$ cat src/rtl/mem_stage_lsu.sv
// mem_stage_lsu: MEM-stage load/store unit of the 5-stage RV32I pipeline.
// It turns MemRead/MemWrite, funct3 and the ALU address into one req/gnt/rvalid
// transaction on the data bus. Load data is aligned, extended and registered.
// Latency: a store takes 3 or more cycles (IDLE, REQ, DONE). A load takes 4 or
// more cycles (IDLE, REQ, RESP, DONE).
// Backpressure: stall holds IF..MEM for the whole transaction and drops for
// exactly one cycle in DONE. Misaligned accesses never stall and never reach the bus.
// Ports: clk/rst (async active-low); EX/MEM inputs mem_read_i, mem_write_i,
// funct3_i, addr_i, store_data_i; data bus dbus_*; loaddata_o to MEM/WB;
// stall_o, misalign_o, bus_err_o.
module mem_stage_lsu #(
    parameter int unsigned TIMEOUT     = 255,
    parameter bit          ZERO_ON_ERR = 1'b1
) (
    input  logic        clk,
    input  logic        rst,
    input  logic        mem_read_i,
    input  logic        mem_write_i,
    input  logic [2:0]  funct3_i,
    input  logic [31:0] addr_i,
    input  logic [31:0] store_data_i,
    output logic        dbus_req_o,
    output logic        dbus_we_o,
    output logic [31:0] dbus_addr_o,
    output logic [3:0]  dbus_be_o,
    output logic [31:0] dbus_wdata_o,
    input  logic        dbus_gnt_i,
    input  logic        dbus_rvalid_i,
    input  logic [31:0] dbus_rdata_i,
    output logic [31:0] loaddata_o,
    output logic        stall_o,
    output logic        misalign_o,
    output logic        bus_err_o
);
    localparam int unsigned CW = (TIMEOUT < 2) ? 1 : $clog2(TIMEOUT + 1);
    localparam logic [CW-1:0] CNT_LAST = CW'((TIMEOUT == 0) ? 0 : TIMEOUT - 1);

    typedef enum logic [1:0] {IDLE, REQ, RESP, DONE} state_t;

    state_t        state;
    logic [CW-1:0] cnt;
    logic [1:0]    off;
    logic [2:0]    f3;

    logic        is_byte, is_half, access, misalign, start, tmo;
    logic [3:0]  be_nxt;
    logic [31:0] wdata_nxt, lane, ext;

    // The size comes from funct3[1:0] alone. The undefined codes 011/110/111
    // therefore decode as a word, and so does store size 11.
    assign is_byte    = (funct3_i[1:0] == 2'b00);
    assign is_half    = (funct3_i[1:0] == 2'b01);
    assign access     = mem_read_i | mem_write_i;
    assign misalign   = (is_half & addr_i[0]) |
                        (!is_byte & !is_half & (addr_i[1:0] != 2'b00));
    assign misalign_o = access & misalign;

    // Gate on rst so that stall drops at once while reset is held, even if
    // the EX/MEM register still presents an access.
    assign start   = rst & (state == IDLE) & access & !misalign;
    assign stall_o = start | (state == REQ) | (state == RESP);

    // The counter runs from 0 on the first cycle of REQ or RESP. The abort
    // therefore fires on the cycle that holds count TIMEOUT-1, which is the
    // TIMEOUT-th cycle spent waiting.
    assign tmo = (TIMEOUT != 0) && (cnt == CNT_LAST);

    always_comb begin
        be_nxt    = 4'b1111;
        wdata_nxt = store_data_i;
        if (is_byte) begin
            be_nxt    = 4'b0001 << addr_i[1:0];
            wdata_nxt = {4{store_data_i[7:0]}};
        end else if (is_half) begin
            be_nxt    = 4'b0011 << addr_i[1:0];
            wdata_nxt = {2{store_data_i[15:0]}};
        end
    end

    // Move the addressed byte or halfword down to bit 0, then extend it.
    assign lane = dbus_rdata_i >> {off, 3'b000};

    always_comb begin
        case (f3)
            3'b000:  ext = {{24{lane[7]}}, lane[7:0]};
            3'b001:  ext = {{16{lane[15]}}, lane[15:0]};
            3'b100:  ext = {24'b0, lane[7:0]};
            3'b101:  ext = {16'b0, lane[15:0]};
            default: ext = lane;
        endcase
    end

    always_ff @(posedge clk or negedge rst) begin
        if (!rst) begin
            state        <= IDLE;
            cnt          <= '0;
            off          <= 2'b00;
            f3           <= 3'b000;
            dbus_req_o   <= 1'b0;
            dbus_we_o    <= 1'b0;
            dbus_addr_o  <= '0;
            dbus_be_o    <= '0;
            dbus_wdata_o <= '0;
            loaddata_o   <= '0;
            bus_err_o    <= 1'b0;
        end else begin
            bus_err_o <= 1'b0;
            cnt       <= cnt + 1'b1;
            case (state)
                IDLE: begin
                    if (start) begin
                        state        <= REQ;
                        cnt          <= '0;
                        dbus_req_o   <= 1'b1;
                        // If a load and a store are flagged together, the store wins.
                        dbus_we_o    <= mem_write_i;
                        dbus_addr_o  <= {addr_i[31:2], 2'b00};
                        dbus_be_o    <= be_nxt;
                        dbus_wdata_o <= wdata_nxt;
                        off          <= addr_i[1:0];
                        f3           <= funct3_i;
                    end
                end
                REQ: begin
                    if (dbus_gnt_i) begin
                        dbus_req_o <= 1'b0;
                        cnt        <= '0;
                        state      <= dbus_we_o ? DONE : RESP;
                    end else if (tmo) begin
                        dbus_req_o <= 1'b0;
                        bus_err_o  <= 1'b1;
                        if (ZERO_ON_ERR) loaddata_o <= '0;
                        state      <= DONE;
                    end
                end
                RESP: begin
                    if (dbus_rvalid_i) begin
                        loaddata_o <= ext;
                        state      <= DONE;
                    end else if (tmo) begin
                        bus_err_o  <= 1'b1;
                        if (ZERO_ON_ERR) loaddata_o <= '0;
                        state      <= DONE;
                    end
                end
                default: state <= IDLE;   // DONE: one free cycle, no new access
            endcase
        end
    end
endmodule

$ cat config.mk
export PLATFORM = asap7
export DESIGN_NAME = mem_stage_lsu
export DESIGN_NICKNAME = d
export VERILOG_FILES = /design/src/rtl/mem_stage_lsu.sv
export SDC_FILE = /design/constraint.sdc
export NUM_CORES = 1
export LEC_CHECK = 0
export BUFFER_PORTS_ARGS = -buffer_cell BUFx2_ASAP7_75t_R
export CAP_MARGIN = 20
export CORE_MARGIN = 1
export CORE_UTILIZATION = 49
export CORNER = BC
export CTS_CLUSTER_SIZE = 28
export DETAILED_ROUTE_END_ITERATION = 10
export PLACE_DENSITY = 0.77
export REMOVE_ABC_BUFFERS = 1
export SYNTH_ARGS = -nofsm -noshare
export SYNTH_HDL_FRONTEND = slang
export SYNTH_SLANG_ARGS = --single-unit
export TNS_END_PERCENT = 10
$ cat constraint.sdc
# times in ps, capacitances in fF
create_clock -name clk -period 270 [get_ports clk]
set_input_delay 54 -clock clk [delete_from_list [all_inputs] [get_ports clk]]
set_output_delay 54 -clock clk [all_outputs]
set_load 10 [all_outputs]
==> results of run 1 <==
-- sequential cells by signal, indices dropped and copies added (netlist names), 2 cells and up --
name and cells:
f3 3, dbus_be_o 4, dbus_addr_o 30, dbus_wdata_o 32, state 2, loaddata_o 32, cnt 8, off 2
-- cell usage in the layout, fill, tap and decap left out, types with 21 or more instances in the layout --
master	count
OAI22x1	22
AO21x1	76
DFFASRHQNx1	116
OR2x2	23
AND2x2	27
AND3x1	59
AO221x1	23
OA21x2	21
INVx1	137
NAND2x1	30
TIEHIx1	116
BUFx2	210
-- worst max-delay path: cells and delay by family, from the launching register on --
kind / cells / cell delay, ps
buffers and inverters: 1 / 25
flip-flops: 1 / 54
AND/OR/NAND/NOR: 3 / 67
-- through the flow --
step	util [%]	setup TNS, ps	total power, mW	hold slack (ps)	area, um^2
after floorplan	-	-8690	3.21	37.1	91.9
after global placement	62.5	0	3.73	38.1	112
after detailed placement	62.5	0	3.75	38.7	112
after CTS	65.4	0	4.49	5.75	117
after global routing	65.4	0	4.59	4.27	117
final	65.4	0	4.47	7.21	117
-- power by group through the flow --
stage | logic [mW] | registers (mW) | clock network (mW)
floorplan | 1.94 | 1.28 | 0
global placement | 2.47 | 1.27 | 0
detailed placement | 2.47 | 1.27 | 0
CTS | 2.48 | 1.26 | 0.748
global route | 2.55 | 1.27 | 0.767
finish | 2.47 | 1.26 | 0.742
-- kinds of logic after synthesis --
family | Yosys count
compound gates | 193
xor+xnor | 3
buf+inv | 180
flops | 116
other cells | 2
simple gates | 166
-- worst paths after layout --
check,startpoint,end,slack (ps),cells past startpoint
max in group asynchronous,rst,cnt[3],190,2
min,store_data_i[21],dbus_wdata_o[21],7,2
max reg2reg,state[0],dbus_wdata_o[23],50,5
min reg2reg,dbus_req_o,dbus_req_o,39,1
max,state[0],stall_o,8,4
min in group asynchronous,rst,dbus_wdata_o[30],21,2
-- layout make-up --
class | instances | area (um^2) | area share [%]
clock buffer | 25 | 4.52 | 3.87
clock inverter | 7 | 0.539 | 0.462
inverter | 139 | 6.11 | 5.23
timing repair buffer | 225 | 16.9 | 14.5
tap | 98 | 2.86 | 2.45
sequential | 116 | 44.0 | 37.7
multi-input combinational | 362 | 36.7 | 31.4
tie | 118 | 5.16 | 4.42
-- layer usage --
metal,vias to the layer above,share of wire [%],global-route usage [%]
M3,623,44,19.0
M5,0,5.4,4.38
M6,0,0,0
M1,2710,-,-
M2,3814,34,23.5
M4,109,16,5.90
M7,-,0,0
==> results by group, run 1 <==
Synth
  – Area share of fa/ha/maj cells after synthesis: 0%
  – Yosys warning count: 1
  – Largest family of logic cells by synthesized area: compound AO/OA/AOI/OAI gates
  – Synth top area share: 48.9%
  – Post-synth top area cell: DFFASRHQNx1
  – Register bit total from synthesis: 116
  – XOR/XNOR Fraction of Synth Area: 0.535%
  – Synth Area per Inst: 0.136 um^2
  – Most used DFF post-synth: DFFASRHQNx1
  – Area contributors post-synth: DFFASRHQNx1 49%, AO21x1 7.4%, INVx1 6.7%, AND3x1 5.7%, AO221x1 3.7%
  – Simple-Gate Fraction of Synth Area: 16.2%
  – Most instantiated library cell after synthesis: INVx1
  – Synth Cell Area: 89.9 um^2
  – Asr flop ratio synth: 100%
  – Sequential fraction of the synthesis area: 48.9%
  – Syn Inst Count: 660
  – Synth top cells by count: 137 x INVx1, 116 x DFFASRHQNx1, 76 x AO21x1
  – Netlist cell types: 31
  – Post-synthesis compound-gate area fraction: 23.9%

Critical path
  – WS Path Type: reg -> out
  – CP startpoint kind: flip-flop
  – Worst EP arrival: 208 ps
  – Worst-path fanout max: 6
  – Data required time of the worst path: 216 ps
  – CP max stage cell: DFFASRHQNx1
  – CP max stage delay: 54 ps
  – Critical Path, Cell by Cell: AND4x2, AND2x4, OR3x1, BUFx2
  – Critical path capture point type: output port

Detailed routing
  – Post-route ant nets: 0
  – Routed length per instance: 1.95 um
  – Vias per cell: 6.66
  – Drt pass-1 iters: 4
  – WL M3: 941 um
  – DRC violation count after routing: 0
  – M2 WL: 726 um
  – Vias: 7,256
  – DR iter-0 viols: 256
  – Post-Route WL: 2.13 mm
  – WL M4: 345 um

Die
  – DIE WIDTH: 15.5 um
  – IO Pins: 210
  – Die ar.: 242 um^2
  – Initial Util: 50.4%
  – Site row count: 49
  – Chip Height: 15.5 um
  – Core Region: 179 um^2

Global routing
  – Largest net degree at the start of global routing: 117
  – Number of global-route vias before repair: 6,547
  – GRT Residual Overflow: 0
  – Total track usage: 10.6%
  – First-pass GRT wire length: 3.28 mm

Worst hold path
  – Hold WC Path Type: in -> reg

Timing
  – Final setup margin: 7.69 ps
  – Clock skew: 3.35 ps
  – RSZ-0062 raised after global routing: false
  – Slew @ Worst Pin: 180 ps
  – Final period utilization: 97.2%
  – Crit path time final: 262 ps
  – Pins Over Slew Limit: 0
  – Maximum clock rate: 3810 MHz
  – Final setup vio count: 0
  – Slew margin rel.: 43.7%
  – Final Hold Vio Count: 0

Place
  – IO buf count: 207
  – RePlAce Congestion: 0.616
  – HPWL after DPL: 1.59 mm
  – Placed cells: 1,058
  – Post-place setup slack: 23.7 ps

Clock network
  – CTS buffer count: 17
  – Worst-path clk slew: 11 ps
  – H-tree Lvls: 4
  – Num Clock Sinks: 116
  – CTS tree: done
  – CTS resizes: 0
  – Clock Root Buffer: BUFx4
  – Postcts setup bufs: 0
  – Clock Latency Late Sink: 61 ps
  – Max clock buf depth: 2
  – Post-CTS Hold Buffers: 0

Power
  – Combinational Power Share: 55.3%
  – Switching Fraction: 47.2%
  – Leakage: 56.4 nW
  – Net Switching: 2.11 mW
  – PD cells: 38,300 mW/mm^2
  – Clock group share of total power: 16.6%
  – VDD IR max: 8230 uV
  – Internal power: 2.36 mW
  – Seq pwr share: 28.2%

Final layout
  – NumNets Final: 1,084
  – Share of cells above drive strength 1: 36.0%
  – Fillers: 982
  – Area delta synth->final: 29.8%
  – Final Non-Filler Cells: 1,090
  – Ant diodes: 0

Run
  – Maxcap violations: 0

Run status
  – Status: finished clean
Note: power is estimated with default switching activity, not from simulation.
==> inputs of run 2 (changes only) <==
SLEW_MARGIN = 10   (was unset)
clock period = 320 ps   (was 270 ps; I/O delays follow)
==> run 2 against run 1 <==
Effect of this change: core utilization up 0.15 points; total power down 14%; global-route usage increased by 0.33 points; final area is 0.22% higher; highest routed layer unchanged; worst setup slack gained 26 ps; flip-flop and latch count unchanged; critical path type unchanged; register-to-register slack improved by 34 ps.
==> results by group, run 2 (synthesis gave the netlist of run 1 again) <==
Run status
  – Status: finished clean (unchanged)

Power
  – Leakage: 56.8 nW (was 56.4 nW)
  – PD cells: 32,800 mW/mm^2 (was 38,300 mW/mm^2)
  – Seq pwr share: 27.9% (was 28.2%)
  – Internal power: 2.05 mW (was 2.36 mW)
  – Combinational Power Share: 54.3% (was 55.3%)
  – Net Switching: 1.79 mW (was 2.11 mW)
  – Switching Fraction: 46.6% (was 47.2%)
  – Power Total: 3.83 mW (was 4.47 mW)
  – Clock group share of total power: 17.8% (was 16.6%)
  – VDD IR max: 6910 uV (was 8230 uV)

Place
  – RePlAce Congestion: 0.589 (was 0.616)
  – Post-place setup slack: 51.9 ps (was 23.7 ps)
  – IO buf count: 207 (unchanged)
  – Placed instance area: 111 um^2 (was 112 um^2)
  – HPWL after DPL: 1.60 mm (was 1.59 mm)
  – Placed cells: 1,055 (was 1,058)

Die
  – Site row count: 49 (unchanged)
  – DIE WIDTH: 15.5 um (unchanged)
  – Chip Height: 15.5 um (unchanged)
  – Core Region: 179 um^2 (unchanged)
  – IO Pins: 210 (unchanged)
  – Initial Util: 50.4% (unchanged)
  – Die ar.: 242 um^2 (unchanged)

Critical path
  – Stages on the worst setup path: 4 (unchanged)
  – CP max stage delay: 55 ps (was 54 ps)
  – Data required time of the worst path: 256 ps (was 216 ps)
  – CP max stage cell: DFFASRHQNx1 (unchanged)
  – CP startpoint kind: flip-flop (unchanged)
  – WS Path Type: reg -> out (unchanged)
  – Flop-to-flop setup slack: 84 ps (was 50 ps)
  – Worst EP arrival: 223 ps (was 208 ps)
  – Critical path startpoint: state[0] (unchanged)
  – R2R cell count: 5 (unchanged)
  – Critical Path, Cell by Cell: AND4x1, AND2x4, OR3x1, BUFx2 (was AND4x2, AND2x4, OR3x1, BUFx2)
  – Critical path capture point type: output port (unchanged)
  – Worst Path Buf+Inv: 1 (unchanged)
  – Worst-path fanout max: 27 (was 6)
  – Crit Reg-Reg Startpoint: off[0] (was state[0])
  – Reg-to-Reg End: loaddata_o[26] (was dbus_wdata_o[23])
  – Top cell family by delay on the critical path: simple AND/OR/NAND/NOR gates (unchanged)

Final layout
  – Final Non-Filler Cells: 1,087 (was 1,090)
  – Final instance area: 117 um^2 (about the same)
  – Commonest non-fill, non-tap cells in the layout: 209 x BUFx2, 137 x INVx1, 116 x DFFASRHQNx1, 116 x TIEHIx1, 76 x AO21x1 (was 210 x BUFx2, 137 x INVx1, 116 x DFFASRHQNx1, 116 x TIEHIx1, 76 x AO21x1)
  – Area delta synth->final: 30.1% (was 29.8%)
  – Top flop regs: dbus_wdata_o (32), loaddata_o (32), dbus_addr_o (30) (unchanged)
  – Ant diodes: 0 (unchanged)
  – Share of cells above drive strength 1: 35.7% (was 36.0%)
  – Core Util, Final: 65.5% (was 65.4%)
  – Reg area: 44.0 um^2 (unchanged)
  – NumNets Final: 1,081 (was 1,084)
  – Fillers: 947 (was 982)
  – Most common cell after layout, fill and taps aside: BUFx2 (unchanged)
  – Multi-input combinational cell area: 36.7 um^2 (about the same)

Global routing
  – GRT Residual Overflow: 0 (unchanged)
  – Number of global-route vias before repair: 6,702 (was 6,547)
  – Total track usage: 10.9% (was 10.6%)
  – First-pass GRT wire length: 3.38 mm (was 3.28 mm)
  – Largest net degree at the start of global routing: 117 (unchanged)

Timing
  – Total Neg Setup Slack: 0 ps (unchanged)
  – Clock skew: 3.21 ps (was 3.35 ps)
  – Slew @ Worst Pin: 248 ps (was 180 ps)
  – Final setup margin: 33.4 ps (was 7.69 ps)
  – Pins Over Slew Limit: 0 (unchanged)
  – Final setup vio count: 0 (unchanged)
  – Final Hold Vio Count: 0 (unchanged)
  – Maximum clock rate: 3490 MHz
  – RSZ-0062 raised after global routing: false (unchanged)
  – Crit path time final: 287 ps
  – Slew margin rel.: 22.4% (was 43.7%)
  – Final period utilization: 89.6%
  – Hold slack: 17.5 ps (was 7.21 ps)

Worst hold path
  – Hold WC Path Type: in -> reg (unchanged)
  – Hold path endpoint: dbus_addr_o[2] (was dbus_wdata_o[21])
  – Hold depth: 2 (unchanged)
  – Min-delay src: addr_i[2] (was store_data_i[21])

Clock network
  – CTS tree: done (unchanged)
  – Worst-path clk slew: 11 ps (about the same)
  – Postcts setup bufs: 0 (unchanged)
  – Clock Latency Late Sink: 61 ps (about the same)
  – H-tree Lvls: 4 (unchanged)
  – Clock Root Buffer: BUFx4 (unchanged)
  – Num Clock Sinks: 116 (unchanged)
  – CTS buffer count: 17 (unchanged)
  – CTS resizes: 0 (unchanged)
  – Max clock buf depth: 2 (unchanged)
  – Post-CTS Hold Buffers: 0 (unchanged)

Detailed routing
  – M2 WL: 749 um (was 726 um)
  – Vias per cell: 6.71 (was 6.66)
  – Routed length per instance: 2.00 um (was 1.95 um)
  – Drt pass-1 iters: 4 (unchanged)
  – DR iter-0 viols: 215 (was 256)
  – Post-route ant nets: 0 (unchanged)
  – Post-Route WL: 2.17 mm (was 2.13 mm)
  – WL M4: 335 um (was 345 um)
  – DRC violation count after routing: 0 (unchanged)
  – Vias: 7,289 (was 7,256)
  – WL M3: 974 um (was 941 um)

Run
  – Maxcap violations: 0 (unchanged)
run 2: area by class of cell:
class,instances,area share [%]
Clock buffer,27,4.40
Clock inverter,5,0.336
Inverter,139,5.22
Multi-Input combinational cell,362,31.3
Sequential cell,116,37.6
Tap cell,98,2.44
Tie cell,118,4.41
Timing Repair Buffer,222,14.3
run 2: how the worst max path moves through the flow:
stage / to
after floorplan: dbus_wdata_o[16]
after detailed placement: stall_o
after global placement: stall_o
after global routing: stall_o
final: stall_o
after CTS: stall_o
run 2: routing by layer:
layer  GRT usage (%)  vias to the layer above  part of all wire, %
M1                 -                     2704                    -
M2              24.6                     3885                   34
M3              19.6                      592                   45
M4              5.87                      108                   15
M5              4.22                        0                  5.2
M6                 0                        0                    0
M7                 0                        -                    0
run 2: worst register-to-register path: cells and delay by family, from the launching register on:
family	cells	stage delay (ps)
AND/OR/NAND/NOR	1	35
AO/OA/AOI/OAI	4	114
flip-flops	1	81
run 2: power groups by stage:
stage	logic (mW)	clock network, mW	registers [mW]
final	2.08	0.682	1.07
after global routing	2.14	0.705	1.08
after floorplan	1.63	0	1.08
after global placement	2.07	0	1.08
after detailed placement	2.08	0	1.08
after CTS	2.08	0.685	1.07
==> inputs of run 3 (changes only) <==
CORE_UTILIZATION = 57   (was 49)
PLACE_DENSITY = 0.87   (was 0.77)
==> run 3 against run 2 <==
Effect of this change: routed wire length shrank 0.87%; core utilization increased by 9.2 points; die area decreased by 12%; critical path type unchanged; combinational power is essentially flat; clock power is 5.1% lower; flip-flop and latch count is the same; critical path depth stayed put; first-iteration DRC count is 7.0% higher.
==> results by group, run 3 (synthesis gave the netlist of run 1 again) <==
Timing
  – Total Neg Setup Slack: 0 ps (unchanged)
  – Final Hold Vio Count: 0 (unchanged)
  – Pins Over Slew Limit: 0 (unchanged)
  – Slew @ Worst Pin: 152 ps (was 248 ps)
  – RSZ-0062 raised after global routing: false (unchanged)
  – Hold slack: 17.2 ps (was 17.5 ps)
  – Clock skew: 3.15 ps (was 3.21 ps)
  – Final setup margin: 26.3 ps (was 33.4 ps)
  – Maximum clock rate: 3410 MHz (was 3490 MHz)
  – Final period utilization: 91.8% (was 89.6%)
  – Crit path time final: 294 ps (was 287 ps)
  – Slew margin rel.: 52.4% (was 22.4%)
  – Final setup vio count: 0 (unchanged)

Die
  – Site row count: 46 (was 49)
  – DIE WIDTH: 14.6 um (was 15.5 um)
  – Initial Util: 57.8% (was 50.4%)
  – IO Pins: 210 (unchanged)
  – Chip Height: 14.6 um (was 15.5 um)
  – Die ar.: 212 um^2 (was 242 um^2)
  – Core Region: 156 um^2 (was 179 um^2)

Clock network
  – Postcts setup bufs: 0 (unchanged)
  – CTS buffer count: 17 (unchanged)
  – Max clock buf depth: 2 (unchanged)
  – CTS tree: done (unchanged)
  – Worst-path clk slew: 11 ps (about the same)
  – CTS resizes: 0 (unchanged)
  – H-tree Lvls: 4 (unchanged)
  – Clock Latency Late Sink: 61 ps (about the same)
  – Clock Root Buffer: BUFx4 (unchanged)
  – Num Clock Sinks: 116 (unchanged)
  – Post-CTS Hold Buffers: 0 (unchanged)

Worst hold path
  – Min-delay src: addr_i[2] (unchanged)
  – Hold depth: 2 (unchanged)
  – Hold WC Path Type: in -> reg (unchanged)

Power
  – Net Switching: 1.80 mW (was 1.79 mW)
  – PD cells: 32,700 mW/mm^2 (was 32,800 mW/mm^2)
  – Internal power: 2.01 mW (was 2.05 mW)
  – Seq pwr share: 28.2% (was 27.9%)
  – VDD IR max: 8050 uV (was 6910 uV)
  – Clock group share of total power: 17.0% (was 17.8%)
  – Switching Fraction: 47.2% (was 46.6%)
  – Leakage: 56.1 nW (was 56.8 nW)
  – Power Total: 3.81 mW (was 3.83 mW)
  – Combinational Power Share: 54.8% (was 54.3%)

Detailed routing
  – DR iter-0 viols: 230 (was 215)
  – DRC violation count after routing: 0 (unchanged)
  – Vias: 7,295 (was 7,289)
  – Drt pass-1 iters: 4 (unchanged)
  – Post-route ant nets: 0 (unchanged)
  – Vias per cell: 6.76 (was 6.71)
  – Post-Route WL: 2.15 mm (was 2.17 mm)
  – Routed length per instance: 2.00 um (about the same)

Global routing
  – Total track usage: 12.6% (was 10.9%)
  – GRT Residual Overflow: 0 (unchanged)
  – First-pass GRT wire length: 3.39 mm (was 3.38 mm)
  – Largest net degree at the start of global routing: 117 (unchanged)
  – Number of global-route vias before repair: 6,894 (was 6,702)

Run
  – Maxcap violations: 0 (unchanged)

Critical path
  – Critical Path, Cell by Cell: AND4x1, AND2x4, OR3x1, BUFx2 (unchanged)
  – Top cell family by delay on the critical path: simple AND/OR/NAND/NOR gates (unchanged)
  – CP max stage cell: DFFASRHQNx1 (unchanged)
  – Data required time of the worst path: 256 ps (about the same)
  – R2R cell count: 5 (unchanged)
  – Stages on the worst setup path: 4 (unchanged)
  – Critical path startpoint: state[0] (unchanged)
  – Critical path capture point type: output port (unchanged)
  – CP max stage delay: 59 ps (was 55 ps)
  – Worst EP arrival: 230 ps (was 223 ps)
  – Worst Path Buf+Inv: 1 (unchanged)
  – Worst-path fanout max: 27 (unchanged)
  – Crit Reg-Reg Startpoint: cnt[4] (was off[0])
  – WS Path Type: reg -> out (unchanged)
  – CP startpoint kind: flip-flop (unchanged)

Place
  – RePlAce Congestion: 0.569 (was 0.589)
  – IO buf count: 207 (unchanged)
  – Post-place setup slack: 50.9 ps (was 51.9 ps)
  – HPWL after DPL: 1.59 mm (was 1.60 mm)

Final layout
  – Most common cell after layout, fill and taps aside: BUFx2 (unchanged)
  – NumNets Final: 1,080 (was 1,081)
  – Commonest non-fill, non-tap cells in the layout: 209 x BUFx2, 137 x INVx1, 116 x DFFASRHQNx1, 116 x TIEHIx1, 76 x AO21x1 (unchanged)
  – Top flop regs: dbus_wdata_o (32), loaddata_o (32), dbus_addr_o (30) (unchanged)
  – Ant diodes: 0 (unchanged)
  – Area delta synth->final: 29.3% (was 30.1%)
  – Share of cells above drive strength 1: 35.6% (was 35.7%)

Run status
  – Status: finished clean (unchanged)
## run 3: cell types whose count changed in the layout (fill, tap and decap cells not counted), sizes merged
| cell | previous run | this run |
|---|---|---|
| INV | 144 | 145 |
| BUF | 249 | 246 |
## run 3: final timing paths
path / endpoint / slack, ps
worst max register to register: loaddata_o[11] / 80
worst min-delay path: dbus_addr_o[2] / 17
worst max-delay path: stall_o / 26
min in group asynchronous: dbus_wdata_o[22] / 37
worst min register to register: loaddata_o[0] / 39
max in group asynchronous: dbus_we_o / 237
## run 3: layout make-up
cell class,instances,area [um^2]
clock buffers,25,4.74
clock inverters,6,0.481
fillers,785,39.3
inverters,139,6.11
multi-input cells,362,36.7
flip-flops and latches,116,44.0
well taps,92,2.68
tie cells,118,5.16
repair buffers,221,16.5
## run 3: metal layers
layer	share of wire, %	routed length [um]	global-route usage, %	vias to the layer above
M1	-	-	-	2701
M2	32	694	28.4	3815
M3	46	984	22.9	676
M4	17	374	6.63	103
M5	4.7	101	4.70	0
M6	0	0	0	0
M7	0	0	0	-
## run 3: power by group through the flow
stage,sequential [mW],combinational (mW),clock (mW)
2_1_floorplan,1.08,1.63,0
3_3_place_gp,1.08,2.07,0
3_5_place_dp,1.08,2.08,0
4_1_cts,1.07,2.09,0.649
5_1_grt,1.09,2.15,0.669
6_report,1.07,2.08,0.647
## run 3: metrics by stage
step / cells / instance area, um^2 / utilization [%]
after floorplan: 735 / 91.9 / -
after global placement: 1048 / 111 / 71.4
after detailed placement: 1048 / 111 / 71.4
after CTS: 1079 / 116 / 74.7
after global routing: 1079 / 116 / 74.7
final: 1079 / 116 / 74.7
